--- src/rtl/dsp_pkg.sv ---
// Shared types and sizing helpers for the DDS-multiply-FIR stream chain.
package dsp_pkg;

    localparam int DATA_W_DEF = 8;

    typedef logic signed [DATA_W_DEF-1:0] sample_t;

    typedef enum logic {
        HOLD_EMPTY = 1'b0,
        HOLD_FULL  = 1'b1
    } hold_state_e;

    // Sum of 2^decim_log2 samples can never exceed this width.
    function automatic int acc_width(input int data_w, input int decim_log2);
        return data_w + decim_log2;
    endfunction

endpackage

--- src/rtl/out_hold_reg.sv ---
// Single-entry valid/ready output register with sticky overrun detection.
module out_hold_reg
    import dsp_pkg::*;
#(
    parameter int W = DATA_W_DEF
) (
    input  logic         clk,
    input  logic         rst,
    input  logic         load,
    input  logic [W-1:0] load_data,
    input  logic         out_ready,
    input  logic         clr_ovr,
    output logic [W-1:0] out_data,
    output logic         out_valid,
    output logic         ovr
);

    hold_state_e  state_q, state_d;
    logic [W-1:0] data_q, data_d;
    logic         ovr_q, ovr_d;
    logic         full;
    logic         overrun;

    assign full    = (state_q == HOLD_FULL);
    assign overrun = full && !out_ready && load;

    always_comb begin
        state_d = state_q;
        data_d  = data_q;
        if (load && (!full || out_ready)) begin
            state_d = HOLD_FULL;
            data_d  = load_data;
        end else if (full && out_ready) begin
            state_d = HOLD_EMPTY;
        end
        // A new overrun wins over a same-cycle clear.
        ovr_d = overrun || (ovr_q && !clr_ovr);
    end

    always_ff @(posedge clk or negedge rst) begin
        if (!rst) begin
            state_q <= HOLD_EMPTY;
            data_q  <= '0;
            ovr_q   <= 1'b0;
        end else begin
            state_q <= state_d;
            data_q  <= data_d;
            ovr_q   <= ovr_d;
        end
    end

    assign out_data  = data_q;
    assign out_valid = full;
    assign ovr       = ovr_q;

endmodule

--- src/rtl/fir_decimator.sv ---
// Accumulate-and-dump decimator: averages 2^DECIM_LOG2 samples per output.
module fir_decimator
    import dsp_pkg::*;
#(
    parameter int DATA_W     = DATA_W_DEF,
    parameter int DECIM_LOG2 = 3
) (
    input  logic                     clk,
    input  logic                     rst,
    input  logic signed [DATA_W-1:0] in_sample,
    input  logic                     in_valid,
    output logic signed [DATA_W-1:0] out_sample,
    output logic                     out_valid,
    input  logic                     out_ready,
    input  logic                     clr_ovr,
    output logic                     ovr,
    output logic [DECIM_LOG2-1:0]    frame_cnt
);

    localparam int AW = acc_width(DATA_W, DECIM_LOG2);

    logic signed [AW-1:0]     acc_q, acc_d;
    logic signed [AW-1:0]     sum;
    logic [DECIM_LOG2-1:0]    cnt_q, cnt_d;
    logic                     last;
    logic                     dump;
    logic [DATA_W-1:0]        result;
    logic [DATA_W-1:0]        hold_data;

    assign sum  = acc_q + {{DECIM_LOG2{in_sample[DATA_W-1]}}, in_sample};
    assign last = &cnt_q;
    assign dump = in_valid && last;

    // Dropping the low bits is an arithmetic shift rounding toward -inf.
    assign result = sum[AW-1:DECIM_LOG2];

    always_comb begin
        acc_d = acc_q;
        cnt_d = cnt_q;
        if (in_valid) begin
            if (last) begin
                acc_d = '0;
                cnt_d = '0;
            end else begin
                acc_d = sum;
                cnt_d = cnt_q + 1'b1;
            end
        end
    end

    always_ff @(posedge clk or negedge rst) begin
        if (!rst) begin
            acc_q <= '0;
            cnt_q <= '0;
        end else begin
            acc_q <= acc_d;
            cnt_q <= cnt_d;
        end
    end

    out_hold_reg #(
        .W(DATA_W)
    ) u_hold (
        .clk      (clk),
        .rst      (rst),
        .load     (dump),
        .load_data(result),
        .out_ready(out_ready),
        .clr_ovr  (clr_ovr),
        .out_data (hold_data),
        .out_valid(out_valid),
        .ovr      (ovr)
    );

    assign out_sample = $signed(hold_data);
    assign frame_cnt  = cnt_q;

endmodule
--- config.mk ---
export PLATFORM = asap7
export DESIGN_NAME = fir_decimator
export DESIGN_NICKNAME = d
export VERILOG_FILES = /design/src/rtl/dsp_pkg.sv /design/src/rtl/out_hold_reg.sv /design/src/rtl/fir_decimator.sv
export SDC_FILE = /design/constraint.sdc
export NUM_CORES = 1
export LEC_CHECK = 0
export ABC_AREA = 1
export ABC_CLOCK_PERIOD_IN_PS = 360
export BUFFER_PORTS_ARGS = -buffer_cell BUFx2_ASAP7_75t_R
export CAP_MARGIN = 20
export CORE_MARGIN = 3
export CORE_UTILIZATION = 58
export CORNER = TC
export DETAILED_ROUTE_END_ITERATION = 16
export MAX_ROUTING_LAYER = M5
export PLACE_DENSITY_LB_ADDON = 0.05
export SLEW_MARGIN = 0
export SYNTH_ARGS = -nofsm -noshare
export SYNTH_HDL_FRONTEND = slang
export SYNTH_SLANG_ARGS = --single-unit
--- constraint.sdc ---
# times in ps, capacitances in fF
create_clock -name clk -period 360 [get_ports clk]
set_input_delay 0 -clock clk [delete_from_list [all_inputs] [get_ports clk]]
set_output_delay 0 -clock clk [all_outputs]
set_load 2 [all_outputs]
**Word level (Yosys, flattened, before mapping)**

Cells that the tools add are included.

- Logic and storage cells: 24
- Register bits after elaboration: 24
- Output and inout port bits: 13
- Input bits: 13

- Reductions and logical operators: 13
- Muxes and demuxes: 4
- Add/sub/neg operators: 2

Operators by type and width:

| operator | number |
|---|---|
| $add A11 B11 Y11 | 1 |
| $mux W11 | 1 |
| $logic_and A1 B1 Y1 | 6 |
| $add A3 B1 Y3 const B | 1 |
| $logic_not A1 Y1 | 3 |
| $mux W3 | 1 |
| $reduce_and A3 Y1 | 1 |
| $logic_or A1 B1 Y1 | 2 |
| $mux W1 | 2 |
| $reduce_bool A2 Y1 | 1 |

**Logic depth before layout (Yosys ltp)**

Gate-level depths: netlist (run 1).

- Word-level depth: 4
- Gate-level depth with buffers: 11
- Depth with buffers taken out: 11

**Hierarchy**

From an unflattened synthesis (run 1), not the netlist that was laid out.

- Cells, all modules: 216
- Area total of the unflattened synthesis: 27.746 um^2

Modules (own cells, without submodules):

| module | times used | cells an instance | sequential area each (um^2) | area an instance (um^2) |
|---|---|---|---|---|
| fir_decimator | 1 | 163 | 5.307 | 20.470 |
| out_hold_reg | 1 | 53 | 3.791 | 7.275 |

**Worst setup path after synthesis (run 1)**

OpenSTA, ideal clock, no wires.

- Path kind: flip-flop to flip-flop
- Start: register acc_q[0]
- End: register u_hold.data_q[3] (netlist: u_hold.out_data[3])
- Clock period less this slack: 262.7 ps
- Required time: 341.2 ps
- Data arrival time: 243.9 ps
- Cell stages (with the launch flop): 12
- Path buffers: 0
- Setup time: 18.8 ps
- Slack: 97.3 ps
- Cell sequence: DFFASRHQNx1 > INVx1 > NAND2x1 > INVx1 > FAx1 > INVx1 > OAI21x1 > NOR2x1 > OAI21x1 > XOR2x2 > NAND2x1 > OA21x2

- Cells in the longest elaborated chain, start to end: 1

Ends and longest elaborated chain:

| element | line | text |
|---|---|---|
| start: declaration | fir_decimator.sv:22 | `logic signed [AW-1:0] acc_q, acc_d;` |
| start signal: assignment | fir_decimator.sv:53 | `acc_q <= '0;` |
| start signal: assignment | fir_decimator.sv:56 | `acc_q <= acc_d;` |
| $add A11 B11 Y11 | fir_decimator.sv:30 | `assign sum = acc_q + {{DECIM_LOG2{in_sample[DATA_W-1]}}, in_sample};` |
| end signal: assignment | out_hold_reg.sv:47 | `data_q <= data_d;` |
| end: declaration | out_hold_reg.sv:19 | `logic [W-1:0] data_q, data_d;` |

Every way passes these cells.
A chain may end at the register's enable or synchronous reset.

**Worst setup path after layout (run 1)**

Ends and elaborated chain as after synthesis.

==> metrics.md, run 1 <==
| Metric | Value |
|---|---|
| IO Count | 26 |
| Cell mode on critical path | INVx1 |
| CP endpoint kind | flip-flop |
| DRT antenna net count | 0 |
| Maximum VDD drop | 0.00571 V |
| Sequential area share after synthesis | 0.376 |
| Die Area | 155 µm² |
| Clock Latency Late Sink | 51 ps |
| CP max stage delay | 64 ps |
| Cell Chain, Critical Path | INVx1 -> NAND2x1 -> INVx1 -> FAx1 -> INVx1 -> OAI21x1 -> NOR2x1 -> OAI21x1 -> XOR2x2 -> NAND2x1 -> OA21x2 |
| CTS clk-pin slew, worst paths | 45 ps |
| Synth async-reset ratio | 1.00 |
| Final setup vio count | 0 |
| Status | finished clean |
| Largest family of logic cells by synthesized area | compound AO/OA/AOI/OAI gates |
| Largest net degree at the start of global routing | 25 |
| # Max-Cap Violations | 0 |
| WL/cell | 1.56 µm |
| Cell accounting for the most synthesized area | DFFASRHQNx1 |
| Final setup skew | 4.51 ps |
| Worst Tran Pin Value | 106 ps |
| I/O Buffers | 25 |
| H-tree levels | 1 |
| Num CTS Buffers | 3 |
| DRT iter0 DRCs | 40 |
| Placeable Area | 39.9 µm² |
| Syn avg cell area | 0.136 µm² |
| Synthesized area | 24.2 µm² |
| Via density per instance | 5.45 |
| Fmax | 3.44 GHz |
| Gate Count Post-Synth | 178 |
| Initial Util | 0.607 |
| Synth area leaders | DFFASRHQNx1 38%, XOR2x2 7.3%, INVx1 6.7% |
| Syn-to-layout area delta | 21.4% |
| Rows | 23 |
| Compound-Gate Fraction of Synth Area | 0.190 |
| Final WL | 453 µm |
| Final period util | 0.807 |
| CP startpoint kind | flip-flop |
| Top_reg_cell synth | DFFASRHQNx1 |
| Post-CTS Hold Fix Bufs | 19 |
| All-Layer GR Usage | 0.0475 |
| Crit path kind | reg2reg |
| Global-route wire length before repair | 735 µm |
| Antenna cell count | 0 |
| Setup slack after layout | 69.3 ps |
| Min Tclk post-route | 291 ps |
| Die Y | 12.5 µm |
| Vias | 1585 |
| Synth cell types | 32 |
| CTS tree | done |
| Dpl hpwl | 373 µm |
| Delay-heaviest family, CP | flip-flops |
| M3 WL | 238 µm |
| XOR/XNOR Fraction of Synth Area | 0.128 |
| Vias in the first global route | 1589 |
| CTS resizes | 0 |
| Post-synthesis adder-cell area fraction | 0.0138 |
| Synthesized flop and latch total | 24 |
| Min-Delay Path Class | in2async |
| Critical Path RT | 397 ps |
| Final Net Count | 260 |
| Fraction of the mapped netlist area in simple logic gates | 0.183 |
| Die W | 12.5 µm |
| Final Hold Vio Count | 0 |
| RSZ-0062 raised after global routing | no |
| Clock root buffer | BUFx2 |
| First-pass iteration count of the detailed router | 3 |
| Max Used Layer | M5 |
| Slew HR | 0.670 |
| Crit path buffers/inverters | 3 |
| Wl on M2 | 148 µm |
| Data arrival time of the worst path | 328 ps |
| Grt total ovfl | 0 |
| Synth warnings | 1 |
| Max FO, Critical Path | 3 |
| CTS max path bufs | 2 |
| Postcts setup bufs | 0 |
| Number of remaining DRC errors | 0 |
| M4 WL | 47 µm |
| CTS Sinks | 24 |
| Sum Neg Setup Slack | 0 ps |
| Fin. max-slew vios | 0 |
| Layout cell share with drive strength beyond 1 | 0.347 |
| Post-Place Setup Slack | 79.0 ps |
| GPL Wtd Cong | 0.533 |
| Commonest non-fill, non-tap cells in the layout | 47 x BUFx2, 37 x INVx1, 24 x DFFASRHQNx1, 24 x TIEHIx1, 18 x NAND2x1 |
| Area share of the largest cell type after synthesis | 0.376 |
| Power Density | 18200 nW/µm² |
| CP max stage cell | DFFASRHQNx1 |
| Commonest non-fill, non-tap cell in the layout | BUFx2 |
| Static leakage | 0.0180 µW |
final timing paths:
path | startpoint | end | slack (ps) | depth (start not counted)
setup / recovery | acc_q[0]$_DFFE_PN0P_ | u_hold.out_data[3]$_DFFE_PN0P_ | 69 | 11
hold / removal | rst | acc_q[5]$_DFFE_PN0P_ | 2 | 4
setup reg to reg | acc_q[0]$_DFFE_PN0P_ | u_hold.out_data[3]$_DFFE_PN0P_ | 69 | 11
hold reg to reg | u_hold.out_data[7]$_DFFE_PN0P_ | u_hold.out_data[7]$_DFFE_PN0P_ | 68 | 3
max in group asynchronous | rst | frame_cnt[0]$_DFFE_PN0P_ | 328 | 4
min in group clk | in_sample[0] | acc_q[0]$_DFFE_PN0P_ | 6 | 5
registers in the layout, indices dropped and copies added (netlist names):
name,cells
u_hold.out_data,8
u_hold.out_valid,1
u_hold.ovr,1
frame_cnt,3
acc_q,11
power by group:
group	switching, µW	internal (µW)	total, µW
clock	26.2	9.90	36.1
combinational	180	154	334
sequential	32.9	132	165
total	239	297	535
worst reg2reg max path: cells and delay by family (launching register included):
kind | cells | stage delay, ps
AOI/OAI and AO/OA | 3 | 59
xor gates and xnor gates | 1 | 33
adders and majority gates | 1 | 22
buffers and inverters | 3 | 51
DFF | 1 | 64
and+or+nand+nor | 3 | 48
metal layers:
metal  vias to the layer above  global-route usage
M1                         643                   -
M2                         852              0.0676
M3                          72              0.0815
M4                          18              0.0174
M5                           0             0.00927
M6                           0                   -
M7                           -                   -
logic make-up (layout without fill, tap and decap cells):
group	after synthesis	after routing
AOI/OAI and AO/OA	40	40
DFF	24	24
adders and majority gates	2	2
xor gates and xnor gates	19	19
buffers and inverters	46	90
and+or+nand+nor	46	46
other	1	24
per-stage QoR:
step	area (µm²)	cells	hold WS (ps)	total power, µW	utilization
4_1_cts	29.4	291	3.92	539	0.737
5_1_grt	29.4	291	4.84	559	0.737
2_1_floorplan	25.2	201	-21.2	448	-
3_3_place_gp	27.7	268	20.6	492	0.695
3_5_place_dp	27.7	268	21.0	498	0.695
6_report	29.4	291	2.07	535	0.737
synthesized netlist by cell type, types with 3 or more instances:
master / count
AO21x1: 5
AOI21x1: 12
DFFASRHQNx1: 24
INVx1: 37
INVx2: 4
NAND2x1: 18
NAND2x2: 3
NOR2x1: 16
NOR2x2: 3
OA21x2: 4
OAI21x1: 11
XNOR2x2: 5
XOR2x2: 11
cell type report:
type / instances / area (µm²)
sequential: 24 / 9.10
tap: 46 / 1.34
multi-input combinational: 107 / 12.5
clock buffer: 3 / 0.219
timing repair buffer: 44 / 3.21
clock inverter: 1 / 0.0729
tie: 24 / 1.05
inverter: 42 / 1.94
fill: 221 / 10.5
Power figures use the tool's default switching activity.
==> run 2, diff against run 1 <==
ABC_CLOCK_PERIOD_IN_PS = 280   (was 360)
clock period = 280 ps   (was 360 ps; I/O delays follow)
==> metrics.md, run 2 (same netlist as run 1, synthesis figures left out) <==
| Metric | Value |
|---|---|
| Status | finished clean |
| H-tree levels | 1 (unchanged) |
| # Max-Cap Violations | 0 (unchanged) |
| Dpl hpwl | 373 µm (-0.16%) |
| Final setup skew | 4.66 ps (+0.145 ps) |
| Vias | 1633 (+3.0%) |
| Min-Delay Path Class | in2reg |
| Via density per instance | 5.54 (+1.6%) |
| Largest register FFs | 11 (unchanged) |
| CTS max path bufs | 2 (unchanged) |
| DRT iter0 DRCs | 5 (-88%) |
| Power Density | 23400 nW/µm² (+28%) |
| Worst Tran Pin Value | 107 ps (+1.91 ps) |
| Worst hold start | out_ready |
| Largest net degree at the start of global routing | 25 (unchanged) |
| Commonest non-fill, non-tap cell in the layout | BUFx2 |
| Final Net Count | 264 (+1.5%) |
| Final WL | 461 µm (+1.8%) |
| WL/cell | 1.56 µm (+0.39%) |
| First-pass iteration count of the detailed router | 4 (+1) |
| Slew HR | 0.664 (-0.00595) |
| M3 WL | 230 µm (-3.4%) |
| Fillers | 215 (-2.7%) |
| Global-route wire length before repair | 754 µm (+2.6%) |
| Data arrival time of the worst path | 317 ps (-10 ps) |
| Rows | 23 (unchanged) |
| Min Tclk post-route | 278 ps (-13.1 ps) |
| Post-Place Setup Slack | 1.01 ps (-78.0 ps) |
| Antenna cell count | 0 (unchanged) |
| RSZ-0062 raised after global routing | yes |
| R2R cell count | 11 (unchanged) |
| Die Y | 12.5 µm (unchanged) |
| Wl on M2 | 159 µm (+7.4%) |
| Number of remaining DRC errors | 0 (unchanged) |
| CTS tree | done |
| Initial Util | 0.607 (unchanged) |
| Layout cell share with drive strength beyond 1 | 0.361 (+0.0145) |
| Placeable Area | 39.9 µm² (unchanged) |
| Hold depth | 5 |
| Vias in the first global route | 1593 (+0.25%) |
| Crit path kind | reg2reg |
| Clock Latency Late Sink | 50 ps (about the same) |
| FF-to-FF End | u_hold.out_data[3]$_DFFE_PN0P_ |
| Reg2reg setup slack | 2 ps (-67 ps) |
| Worst r2r src | acc_q[0]$_DFFE_PN0P_ |
| IO Count | 26 (unchanged) |
| Post-Layout Cell Count | 295 (+1.4%) |
| CTS clk-pin slew, worst paths | 43 ps (-2 ps) |
| Commonest non-fill, non-tap cells in the layout | 44 x BUFx2, 36 x INVx1, 24 x DFFASRHQNx1, 24 x TIEHIx1, 18 x NAND2x1 |
| Max FO, Critical Path | 3 (unchanged) |
| Placed cell count | 269 (+0.37%) |
| Final Hold Vio Count | 0 (unchanged) |
| Syn-to-layout area delta | 23.3% |
| Hold slack | 0.526 ps (-1.54 ps) |
| Sum Neg Setup Slack | 0 ps (unchanged) |
| CTS Sinks | 24 (unchanged) |
| DRT antenna net count | 0 (unchanged) |
| Static leakage | 0.0190 µW (+5.9%) |
| I/O Buffers | 25 (unchanged) |
| Die Area | 155 µm² (unchanged) |
| Fmax | 3.60 GHz (+4.7%) |
| GPL Wtd Cong | 0.528 (-0.92%) |
| Most flops, register | acc_q |
| Die W | 12.5 µm (unchanged) |
| M4 WL | 44 µm (-6.4%) |
| CP startpoint kind | flip-flop |
| Area of the multi-input gates | 12.5 µm² (unchanged) |
| CP endpoint kind | flip-flop |
| Reg area | 9.10 µm² (unchanged) |
| Min-Delay Endpoint | u_hold.out_valid$_DFFE_PN0P_ |
| Num CTS Buffers | 3 (unchanged) |
| Maximum VDD drop | 0.00749 V (+31%) |
| Final setup vio count | 0 (unchanged) |
| Setup slack after layout | 2.47 ps (-66.9 ps) |
| Clock root buffer | BUFx2 |
| All-Layer GR Usage | 0.0488 (+0.00124) |
| Final period util | 0.991 (+0.184) |
| Grt total ovfl | 0 (unchanged) |
| Fin. max-slew vios | 0 (unchanged) |
| Critical Path RT | 320 ps (-77 ps) |
==> run 2: per-stage QoR <==
stage	power, µW	utilization	cell area, µm²
floorplan	576	-	25.2
global route	730	0.748	29.9
global placement	636	0.697	27.8
finish	698	0.748	29.9
detailed placement	643	0.697	27.8
CTS	695	0.736	29.4
==> run 2: area by class of cell <==
cell class,instances,area share
tie,24,0.0352
tap,46,0.0449
clock buffer,3,0.00732
multi-input combinational,107,0.417
clock inverter,1,0.00244
sequential,24,0.305
inverter,42,0.0654
timing repair buffer,48,0.123
==> run 2: how the worst max path moves through the flow <==
stage	startpoint	to	cells after the start
6_report	acc_q[0]$_DFFE_PN0P_	u_hold.out_data[3]$_DFFE_PN0P_	11
5_1_grt	acc_q[0]$_DFFE_PN0P_	u_hold.out_data[3]$_DFFE_PN0P_	11
4_1_cts	acc_q[0]$_DFFE_PN0P_	u_hold.out_data[3]$_DFFE_PN0P_	11
3_5_place_dp	acc_q[0]$_DFFE_PN0P_	u_hold.out_data[3]$_DFFE_PN0P_	11
3_3_place_gp	acc_q[0]$_DFFE_PN0P_	u_hold.out_data[3]$_DFFE_PN0P_	11
2_1_floorplan	acc_q[0]$_DFFE_PN0P_	u_hold.out_data[3]$_DFFE_PN0P_	11
==> run 2: worst max-delay path, cell delays in order, from the launching register on <==
cell and delay (ps):
DFFASRHQNx1 67, INVx2 11, NAND2x1 16, INVx1 14
FAx1 23, INVx1 19, OAI21x1 15, NOR2x1 15
OAI21x1 18, XOR2x2 33, NAND2x1 12, OA21x2 24
==> run 2: what timing repair did <==
action	4_1_cts	5_1_grt
endpoints found under the setup margin	1	6
hold endpoints to repair	33	0
gates cloned	0	0
resized for setup	1	0
hold buffers	16	0
setup buffers	1	5
pin swaps	2	0
==> run 2: metal layers <==
layer  track usage  up-vias  part of all wire
M1               -      650                 -
M2          0.0731      899              0.34
M3          0.0785       67              0.50
M4          0.0169       17             0.095
M5          0.0130        0             0.059
M6               -        0                 0
M7               -        -                 0
==> run 2: report_power, final <==
part	leakage, µW	total (µW)	switching [µW]	internal [µW]
sequential	0.00417	212	42.0	170
combinational	0.0146	441	234	207
clock	0.000281	45.2	32.5	12.7
total	0.0190	698	308	390
==> run 3, diff against run 2 <==
--- a/config.mk
+++ b/config.mk
@@ -17,2 +17,3 @@
 export PLACE_DENSITY_LB_ADDON = 0.05
+export SETUP_SLACK_MARGIN = 40.0
 export SLEW_MARGIN = 0
@@ -21 +22,2 @@
 export SYNTH_SLANG_ARGS = --single-unit
+export TNS_END_PERCENT = 5
==> constraint.sdc (replaced) <==
# times in ps, capacitances in fF
create_clock -name clk -period 280 [get_ports clk]
set_input_delay 56 -clock clk [delete_from_list [all_inputs] [get_ports clk]]
set_output_delay 56 -clock clk [all_outputs]
set_load 2 [all_outputs]
==> metrics.md, run 3 (same netlist as run 1, synthesis figures left out) <==
| Metric | Value |
|---|---|
| Most flops, register | acc_q |
| Final setup vio count | 0 (unchanged) |
| CTS tree | done |
| CTS max path bufs | 2 (unchanged) |
| Vias in the first global route | 1578 (-0.94%) |
| Syn-to-layout area delta | 19.6% |
| IO Count | 26 (unchanged) |
| Reg2reg setup slack | 8 ps (+5 ps) |
| Die Y | 12.5 µm (unchanged) |
| Static leakage | 0.0181 µW (-4.8%) |
| Final Net Count | 250 (-5.3%) |
| Rows | 23 (unchanged) |
| Post-Layout Cell Count | 281 (-4.7%) |
| Layout cell share with drive strength beyond 1 | 0.332 (-0.0295) |
| Clock Latency Late Sink | 51 ps (about the same) |
| Worst Tran Pin Value | 109 ps (+1.07 ps) |
| Vias | 1559 (-4.5%) |
| Design Area, Final | 29.0 µm² (-3.0%) |
| Hold slack | 11.6 ps (+11.1 ps) |
| Min Tclk post-route | 272 ps (-5.12 ps) |
| Final period util | 0.973 (-0.0183) |
| H-tree levels | 1 (unchanged) |
| I/O Buffers | 25 (unchanged) |
| Final Hold Vio Count | 0 (unchanged) |
| Initial Util | 0.607 (unchanged) |
| DRT iter0 DRCs | 45 (+40) |
| Data arrival time of the worst path | 305 ps (-13 ps) |
| Post-CTS Hold Fix Bufs | 0 (-16) |
| RSZ-0062 raised after global routing | yes |
| All-Layer GR Usage | 0.0491 (+0.000351) |
| WL/cell | 1.64 µm (+4.8%) |
| Final Util | 0.726 (-0.0227) |
| Slew HR | 0.661 (-0.00335) |
| CTS Sinks | 24 (unchanged) |
| Reg area | 9.10 µm² (unchanged) |
| Antenna cell count | 0 (unchanged) |
| Status | finished clean |
| Largest register FFs | 11 (unchanged) |
| Num CTS Buffers | 3 (unchanged) |
| Placeable Area | 39.9 µm² (unchanged) |
| Critical Path RT | 312 ps (-7 ps) |
| Power Density | 24100 nW/µm² (+2.9%) |
| Fmax | 3.67 GHz (+1.9%) |
| Die Area | 155 µm² (unchanged) |
| First-pass iteration count of the detailed router | 2 (-2) |
| Number of remaining DRC errors | 0 (unchanged) |
| Min-Delay Path Class | in2async |
| GPL Wtd Cong | 0.541 (+2.5%) |
| CP startpoint kind | flip-flop |
| DRT antenna net count | 0 (unchanged) |
| Fin. max-slew vios | 0 (unchanged) |
| CTS clk-pin slew, worst paths | 44 ps (about the same) |
| Final setup skew | 5.19 ps (+0.526 ps) |
| Area of the multi-input gates | 12.5 µm² (+0.47%) |
| Commonest non-fill, non-tap cell in the layout | INVx1 |
| Overall Power | 697 µW (-0.17%) |
| Crit path kind | reg2reg |
| Placed instance area | 28.5 µm² (+2.4%) |
| # Max-Cap Violations | 0 (unchanged) |
| Via density per instance | 5.55 (+0.22%) |
| Fillers | 218 (+1.4%) |
| Commonest non-fill, non-tap cells in the layout | 35 x INVx1, 27 x BUFx2, 24 x DFFASRHQNx1, 24 x TIEHIx1, 17 x NAND2x1 |
| CP endpoint kind | flip-flop |
| Largest net degree at the start of global routing | 25 (unchanged) |
| Dpl hpwl | 392 µm (+5.3%) |
| Die W | 12.5 µm (unchanged) |
| Final WL | 460 µm (-0.22%) |
| Maximum VDD drop | 0.00828 V (+10%) |
| Grt total ovfl | 0 (unchanged) |
| Global-route wire length before repair | 748 µm (-0.80%) |
| Max FO, Critical Path | 4 (+1) |
| Placed cell count | 276 (+2.6%) |
| Clock root buffer | BUFx2 |
==> run 3: worst paths after layout <==
check	start	to	cells past startpoint
min in group clk	clr_ovr	u_hold.ovr$_DFF_PN0_	3
worst min-delay path	rst	acc_q[3]$_DFFE_PN0P_	1
max in group asynchronous	rst	acc_q[0]$_DFFE_PN0P_	1
worst max-delay path	acc_q[3]$_DFFE_PN0P_	acc_q[9]$_DFFE_PN0P_	9
worst min register to register	u_hold.ovr$_DFF_PN0_	u_hold.ovr$_DFF_PN0_	2
worst max register to register	acc_q[3]$_DFFE_PN0P_	acc_q[9]$_DFFE_PN0P_	9
==> run 3: stage by stage <==
step / setup TNS, ps / worst slack (ps)
2_1_floorplan: 0 / 17.3
6_report: 0 / 7.59
3_3_place_gp: 0 / 5.09
4_1_cts: 0 / 5.16
5_1_grt: -12.4 / -5.95
3_5_place_dp: -1.84 / -1.26
==> run 3: timing repair <==
item,in CTS,in global routing
hold endpoints to repair,0,0
pin swaps,4,16
gates resized for setup,3,1
setup endpoints to repair,15,16
setup buffers,0,1
==> run 3: power breakdown <==
part	leakage (µW)	switching, µW	total, µW	internal (µW)
Combinational	0.0137	234	438	204
Sequential	0.00417	43.0	213	170
Clock	0.000281	33.0	45.7	12.7
==> run 3: cell type report <==
type / instances / area share
Inverter: 42 / 0.0680
Timing Repair Buffer: 34 / 0.0926
Multi-Input combinational cell: 107 / 0.433
Tie cell: 24 / 0.0363
Tap cell: 46 / 0.0463
Clock buffer: 3 / 0.00755
Sequential cell: 24 / 0.314
Clock inverter: 1 / 0.00252
==> run 3: worst max-delay path, cell delays in order, from the launching register on <==
cell and delay (ps):
DFFASRHQNx1 81, INVx1 21, NAND2x1 23, NAND2x2 16, INVx1 13, NAND2x1 10
OAI21x1 24, AOI21x1 19, XOR2x1 31, OAI21x1 14
==> run 3: metal layers <==
layer	wire length, µm	track usage	vias to the layer above
M1	-	-	624
M6	0	-	0
M5	20	0.0109	0
M2	154	0.0727	851
M7	0	-	-
M4	46	0.0185	17
M3	238	0.0805	67
